--- src/rtl/ctrl_pipe_pkg.sv ---
// Shared control-word types, bubble constants and ALU control codes for the
// Execute/Memory/Writeback control pipeline.
package ctrl_pipe_pkg;

   localparam int ALU_CTRL_WIDTH = 3;

   localparam logic [ALU_CTRL_WIDTH-1:0] ALU_ADD      = 3'b000;
   localparam logic [ALU_CTRL_WIDTH-1:0] ALU_SUB      = 3'b001;
   localparam logic [ALU_CTRL_WIDTH-1:0] ALU_OP_010   = 3'b010;
   localparam logic [ALU_CTRL_WIDTH-1:0] ALU_OP_011   = 3'b011;
   localparam logic [ALU_CTRL_WIDTH-1:0] ALU_PASS_A   = 3'b110;
   localparam logic [ALU_CTRL_WIDTH-1:0] ALU_PASS_IMM = 3'b111;

   // Full word: E slice, then the M and WB slices carried onward.
   typedef struct packed {
      logic                      valid;
      logic                      is_scalar;
      logic                      is_vec_scalar;
      logic                      use_imm;
      logic [ALU_CTRL_WIDTH-1:0] alu_ctrl;
      logic                      wr_mem_en;
      logic                      out_flag;
      logic                      result_sel;
      logic                      we_scalar;
      logic                      we_vector;
   } ctrlE_t;

   typedef struct packed {
      logic valid;
      logic wr_mem_en;
      logic out_flag;
      logic result_sel;
      logic we_scalar;
      logic we_vector;
   } ctrlM_t;

   typedef struct packed {
      logic valid;
      logic result_sel;
      logic we_scalar;
      logic we_vector;
   } ctrlW_t;

   localparam ctrlE_t BUBBLE_E = '0;
   localparam ctrlM_t BUBBLE_M = '0;
   localparam ctrlW_t BUBBLE_W = '0;

endpackage

--- src/rtl/pipe_stage_reg.sv ---
// Pipeline register with async active-low reset to a bubble value.
// Clear has priority over hold, so a flush always beats a stall.
module pipe_stage_reg #(
   parameter int               WIDTH     = 8,
   parameter logic [WIDTH-1:0] RESET_VAL = '0
) (
   input  logic             clk,
   input  logic             rst_n,
   input  logic             i_hold,
   input  logic             i_clear,
   input  logic [WIDTH-1:0] i_d,
   output logic [WIDTH-1:0] o_q
);

   logic [WIDTH-1:0] r_q;

   always_ff @(posedge clk or negedge rst_n) begin
      if (!rst_n)
         r_q <= RESET_VAL;
      else if (i_clear)
         r_q <= RESET_VAL;
      else if (!i_hold)
         r_q <= i_d;
   end

   assign o_q = r_q;

endmodule

--- src/rtl/control_pipeline.sv ---
// Carries the decoded control word through the E, M and W pipeline registers,
// applies stall/flush at the E boundary and counts retired instructions.
module control_pipeline
   import ctrl_pipe_pkg::ctrlE_t, ctrl_pipe_pkg::ctrlM_t, ctrl_pipe_pkg::ctrlW_t,
          ctrl_pipe_pkg::BUBBLE_E, ctrl_pipe_pkg::BUBBLE_M, ctrl_pipe_pkg::BUBBLE_W;
#(
   parameter int ALU_CTRL_WIDTH = ctrl_pipe_pkg::ALU_CTRL_WIDTH,
   parameter int COUNT_WIDTH    = 16
) (
   input  logic                      clk,
   input  logic                      rst_n,
   input  logic                      validD,
   input  logic                      isScalarInstructionED,
   input  logic                      isVectorScalarOperationED,
   input  logic                      useInmediateED,
   input  logic [ALU_CTRL_WIDTH-1:0] aluControlED,
   input  logic                      writeToMemoryEnableMD,
   input  logic                      outFlagMD,
   input  logic                      resultSelectorWBD,
   input  logic                      writeEnableScalarWBD,
   input  logic                      writeEnableVectorWBD,
   input  logic                      stallE,
   input  logic                      flushE,
   output logic                      validE,
   output logic                      isScalarInstructionE,
   output logic                      isVectorScalarOperationE,
   output logic                      useInmediateE,
   output logic [ALU_CTRL_WIDTH-1:0] aluControlE,
   output logic                      writeEnableScalarE,
   output logic                      writeEnableVectorE,
   output logic                      validM,
   output logic                      writeToMemoryEnableM,
   output logic                      outFlagM,
   output logic                      writeEnableScalarM,
   output logic                      writeEnableVectorM,
   output logic                      validW,
   output logic                      resultSelectorW,
   output logic                      writeEnableScalarW,
   output logic                      writeEnableVectorW,
   output logic [COUNT_WIDTH-1:0]    retiredCount
);

   ctrlE_t w_e_d, r_e;
   ctrlM_t w_m_d, r_m;
   ctrlW_t w_w_d, r_w;
   logic [COUNT_WIDTH-1:0] r_retired;

   // An invalid decode slot loads a clean bubble rather than its raw fields.
   always_comb begin
      w_e_d = BUBBLE_E;
      if (validD) begin
         w_e_d.valid         = 1'b1;
         w_e_d.is_scalar     = isScalarInstructionED;
         w_e_d.is_vec_scalar = isVectorScalarOperationED;
         w_e_d.use_imm       = useInmediateED;
         w_e_d.alu_ctrl      = aluControlED;
         w_e_d.wr_mem_en     = writeToMemoryEnableMD;
         w_e_d.out_flag      = outFlagMD;
         w_e_d.result_sel    = resultSelectorWBD;
         w_e_d.we_scalar     = writeEnableScalarWBD;
         w_e_d.we_vector     = writeEnableVectorWBD;
      end
   end

   always_comb begin
      w_m_d            = BUBBLE_M;
      w_m_d.valid      = r_e.valid;
      w_m_d.wr_mem_en  = r_e.wr_mem_en;
      w_m_d.out_flag   = r_e.out_flag;
      w_m_d.result_sel = r_e.result_sel;
      w_m_d.we_scalar  = r_e.we_scalar;
      w_m_d.we_vector  = r_e.we_vector;

      w_w_d            = BUBBLE_W;
      w_w_d.valid      = r_m.valid;
      w_w_d.result_sel = r_m.result_sel;
      w_w_d.we_scalar  = r_m.we_scalar;
      w_w_d.we_vector  = r_m.we_vector;
   end

   pipe_stage_reg #(.WIDTH($bits(ctrlE_t)), .RESET_VAL(BUBBLE_E)) u_reg_e (
      .clk(clk), .rst_n(rst_n), .i_hold(stallE), .i_clear(flushE), .i_d(w_e_d), .o_q(r_e)
   );

   // A stalled E slot issues a bubble into M; flush alone lets E advance.
   pipe_stage_reg #(.WIDTH($bits(ctrlM_t)), .RESET_VAL(BUBBLE_M)) u_reg_m (
      .clk(clk), .rst_n(rst_n), .i_hold(1'b0), .i_clear(stallE), .i_d(w_m_d), .o_q(r_m)
   );

   pipe_stage_reg #(.WIDTH($bits(ctrlW_t)), .RESET_VAL(BUBBLE_W)) u_reg_w (
      .clk(clk), .rst_n(rst_n), .i_hold(1'b0), .i_clear(1'b0), .i_d(w_w_d), .o_q(r_w)
   );

   always_ff @(posedge clk or negedge rst_n) begin
      if (!rst_n)
         r_retired <= '0;
      else if (r_w.valid && (r_retired != {COUNT_WIDTH{1'b1}}))
         r_retired <= r_retired + COUNT_WIDTH'(1);
   end

   assign validE                   = r_e.valid;
   assign isScalarInstructionE     = r_e.is_scalar;
   assign isVectorScalarOperationE = r_e.is_vec_scalar;
   assign useInmediateE            = r_e.use_imm;
   assign aluControlE              = r_e.alu_ctrl;
   assign writeEnableScalarE       = r_e.we_scalar & r_e.valid;
   assign writeEnableVectorE       = r_e.we_vector & r_e.valid;

   assign validM                   = r_m.valid;
   assign writeToMemoryEnableM     = r_m.wr_mem_en & r_m.valid;
   assign outFlagM                 = r_m.out_flag & r_m.valid;
   assign writeEnableScalarM       = r_m.we_scalar & r_m.valid;
   assign writeEnableVectorM       = r_m.we_vector & r_m.valid;

   assign validW                   = r_w.valid;
   assign resultSelectorW          = r_w.result_sel;
   assign writeEnableScalarW       = r_w.we_scalar & r_w.valid;
   assign writeEnableVectorW       = r_w.we_vector & r_w.valid;

   assign retiredCount             = r_retired;

endmodule

--- config.mk ---
export PLATFORM = ihp-sg13g2
export DESIGN_NAME = control_pipeline
export DESIGN_NICKNAME = d
export VERILOG_FILES = /design/src/rtl/ctrl_pipe_pkg.sv /design/src/rtl/pipe_stage_reg.sv /design/src/rtl/control_pipeline.sv
export SDC_FILE = /design/constraint.sdc
export NUM_CORES = 1
export LEC_CHECK = 0
export CORE_ASPECT_RATIO = 1.2
export CORE_MARGIN = 20
export CORE_UTILIZATION = 59
export CTS_BUF_LIST = sg13g2_buf_16
export DETAILED_ROUTE_END_ITERATION = 12
export DONT_BUFFER_PORTS = 1
export GPL_ROUTABILITY_DRIVEN = 0
export GPL_TIMING_DRIVEN = 1
export PLACE_DENSITY = 0.86
export RECOVER_POWER = 100
export SLEW_MARGIN = 30
export SYNTH_ARGS = -nofsm -noshare
export SYNTH_HDL_FRONTEND = slang
export SYNTH_SLANG_ARGS = --single-unit
--- constraint.sdc ---
create_clock -name clk -period 1.2 [get_ports clk]
set_input_delay 0.12 -clock clk [delete_from_list [all_inputs] [get_ports clk]]
set_output_delay 0.12 -clock clk [all_outputs]
set_load 0.01 [all_outputs]
==> run summary <==
The floorplan step set the die width to 103 um. TritonCTS built the clock tree. The slowest cell on the critical path is sg13g2_dfrbpq_1. Counting instances in the post-synthesis netlist gives the leading cell types as sg13g2_dfrbpq_1, sg13g2_nor2_1, sg13g2_a22oi_1, sg13g2_a21oi_1, sg13g2_and2_1. The final clock period utilization by the worst path is 90.3%, and the largest fanout on the critical path is 5. After synthesis the cells add up to 2850 sq um. The analysis attributes to cell leakage a power of 99.4 nW. The worst-margin pin slew works out to 0.227 ns. The via count of the first global-routing pass came out at 1,046. Synthesis produced a netlist whose cell count is 143.

The largest single stage delay on the critical path is 0.22 ns. STA classifies the critical path endpoint as a flip-flop. The run gives 1.12 ns as the arrival time at the worst endpoint.

The run gives 12,000 sq um as the overall die area. The synthesized design contains 38 register bits. At the placement stage, the worst setup path has a slack of -0.000389 ns. Buffers inserted to repair hold after CTS numbered 0. In this run switching power makes up 15.2% of total power. Setup slack closes at 0.117 ns.

The first routing iteration left 106 violations. For this run, design rule violations remaining after detail routing come to 0. The startpoint of the worst hold path is stallE. The number of slew-limit violations in the final report is 0, and the internal power of the cells is 2.97 mW. The HPWL after detailed placement came out at 3.98 mm. The flow inserted 0 tap cells.

Summed over all instances, the cell type with the most area after synthesis is sg13g2_dfrbpq_1. Counting tap cells, the placed design contains a total of 148 instances. The logs give 180 for the count of nets after finishing and 38 for the total clock sinks. VDD sags by at most 6110 uV. Sequential cells were found to cover 65.3% of the synthesized design area. The repair_antennas step left the layout with diodes totalling 0.

The kind of start point of the critical path is a flip-flop. The tools report the start point of the critical path as retiredCount[1]. The capture point of the worst reg-to-reg path was retiredCount[6]. The switching component of the power is 0.530 mW, and the layout-stage area growth over the synthesis result is 17.9%. The run gives 0 as the number of max-fanout violations in the final report. The run gives 3 as the total number of H-tree levels.

In this run the critical register-to-register path is launched from retiredCount[1]. The number of nets handed over by synthesis was 159. The run finished with clean final reports.

In this run the worst setup path terminates at retiredCount[6]. The first global-routing pass estimated 7.73 mm of wire. For the clock latency of the later-clocked register in the worst-skew pair, the log shows 0.16 ns.

The top-area cell type share of the netlist area is 65.3%. For the total detailed-routing wirelength, the log shows 5.31 mm. The completed layout was analyzed and its total power is 3.50 mW. The worst setup path is of the flip-flop to flip-flop kind. The footprint of the multi-input gates was 913 sq um; the number of top-level design ports was 50.

Summed over all failing endpoints, the final setup total negative slack is 0 ns. The share of total power dissipated in sequential elements is 53.4%. The initialized floorplan defines 19 standard-cell rows.

The Metal3 wirelength from detailed routing is 2.05 mm. The run gives 4.2% as the combinational share of power. In the synthesized netlist the dominant register cell turns out to be sg13g2_dfrbpq_1. For this configuration, the core starts out at a cell density of 63.1%.

For the maximum buffer depth of the clock tree, the log shows 2. In this run the top signal layer used is Metal4. Max-cap violations in this run came to 0. The worst pin sits at a relative slew slack of 90.9%. The vertical die dimension came out at 116 um.

The worst register-to-register path has a depth of 5. The unique cell type count in the Yosys netlist was 23. The area of the core is 4520 sq um. Counting the buffers created by CTS gives 9. The mean post-synth cell area is 19.9 sq um, and the end-of-flow core utilization is 74.4%. The filler cells instantiated in the layout total 174. After clock tree synthesis, the clock-pin slew on the worst setup and hold paths is 0.02 ns. For the post-layout instance count excluding filler cells, the log shows 164.

The path class of the tightest hold or removal check is input port to flip-flop. The most repeated cell in the gate-level netlist after synthesis was sg13g2_dfrbpq_1. For the sequential cell area, the log shows 1860 sq um. Walking the worst path, the cells encountered are buf_1, and4_1, and3_1, a21o_1, nor2b_1. Ranked by total cell area, the synthesized netlist is headed by sg13g2_dfrbpq_1, sg13g2_nor2_1, sg13g2_a22oi_1, sg13g2_a21oi_1, sg13g2_and2_1. The via count was 1,161; the number of warnings reported in the yosys synthesis log was 1.

Setup violations remaining at the end of the flow were counted as 0. Routed wire length per instance: 32.4 um. Static timing analysis puts the maximum clock frequency at 923 MHz. The initial antenna violation count came out at 0.

Dividing the detail-routed via count by the number of cells gives 7.08. The clock power share is 42.5%, and the all-layer global routing usage is 6.04%. The reg-to-reg setup timing slack is 0.12 ns.

The total power per unit cell area came out at 1040 nW/um^2. The first detailed-routing pass ran for 4 iterations. The count of buffers from port buffering came out at 0. The setup clock skew after layout was 0.00126 ns.

Remaining global-route overflow: 0. Of the cells placed in the final design, the portion with a size suffix greater than 1 is 7.93%. The time the final worst path needs with I/O delays and setup was 1.08 ns. Setup repair after global routing left no endpoint under its margin. The Metal2 routed wirelength after detailed routing came out at 2.96 mm. Pin count of the biggest net entering global routing: 39. The tools report the total Metal4 wirelength after detailed routing as 300 um. The number of failing hold endpoints at the final stage was 0; the post-route antenna net violation count was 0. Clock tree synthesis selected as its root buffer the cell sg13g2_buf_16.

The worst endpoint required time was 1.23 ns.
[power by group through the flow]
stage               Clock [mW]  Combinational [mW]  Sequential [mW]
floorplan                    0              0.0566             1.90
global route              1.54               0.160             1.87
CTS                       1.50               0.147             1.87
global placement             0               0.127             1.87
finish                    1.48               0.146             1.87
detailed placement           0               0.144             1.88
[metal layers]
metal / up-vias / track usage (%)
Metal1: 568 / -
Metal2: 537 / 17.4
Metal3: 56 / 7.90
Metal4: 0 / 0.120
Metal5: - / 0
[worst min path at each step]
| stage | end | slack [ns] | cells after the start |
|---|---|---|---|
| 6_report | u_reg_m.o_q[3] | 0.02 | 1 |
| 5_1_grt | u_reg_m.o_q[3] | 0.01 | 1 |
| 4_1_cts | u_reg_m.o_q[3] | 0.01 | 1 |
| 3_5_place_dp | u_reg_e.o_q[1] | 0.18 | 1 |
| 3_3_place_gp | u_reg_e.o_q[11] | 0.18 | 1 |
| 2_1_floorplan | u_reg_e.o_q[0] | 0.18 | 1 |
[cells in the final DEF (no fill, tap or decap), types with 5 or more instances in the layout]
master	n
sg13g2_nand2_1	5
sg13g2_nand4_1	5
sg13g2_buf_1	16
sg13g2_inv_1	7
sg13g2_buf_16	9
sg13g2_nand3_1	6
sg13g2_and2_1	9
sg13g2_nor2b_1	8
sg13g2_nor2_1	18
sg13g2_dfrbpq_1	38
sg13g2_a21oi_1	9
sg13g2_a22oi_1	11
[stage by stage]
step,cell area (sq um),hold slack [ns]
6_report,3360,0.0164
5_1_grt,3360,0.0110
4_1_cts,3330,0.0147
3_5_place_dp,2880,0.183
3_3_place_gp,2880,0.181
2_1_floorplan,2850,0.176
[worst max-delay path: cells and delay by family, from the launching register on]
| kind | cells | cell delay, ns |
|---|---|---|
| DFF | 1 | 0.22 |
| buffers and inverters | 1 | 0.15 |
| AOI/OAI and AO/OA | 1 | 0.13 |
| and+or+nand+nor | 3 | 0.47 |
[final cells by class]
cell class,count,area share (%)
sequential,38,55.4
multi-input combinational,92,27.2
clock buffer,9,12.1
timing repair buffer,18,4.16
inverter,5,0.810
clock inverter,2,0.324
[registers in the layout, indices dropped and copies added, names as in the netlist]
name          count
u_reg_e.o_q      12
retiredCount     16
u_reg_m.o_q       6
u_reg_w.o_q       4
[cell families after synthesis]
family	share of synthesized area (%)
compound gates	8.13
xor+xnor	2.55
buf+inv	3.06
flops	65.3
mux	1.91
simple gates	19.0
[what timing repair did]
action / CTS / global route
endpoints found under the hold margin: 0 / 0
resized for setup: 0 / 1
setup buffers: 2 / 3
pin swaps: 1 / 2
setup endpoints to repair: 1 / 7
No activity file was read; power rests on OpenSTA's default activity.
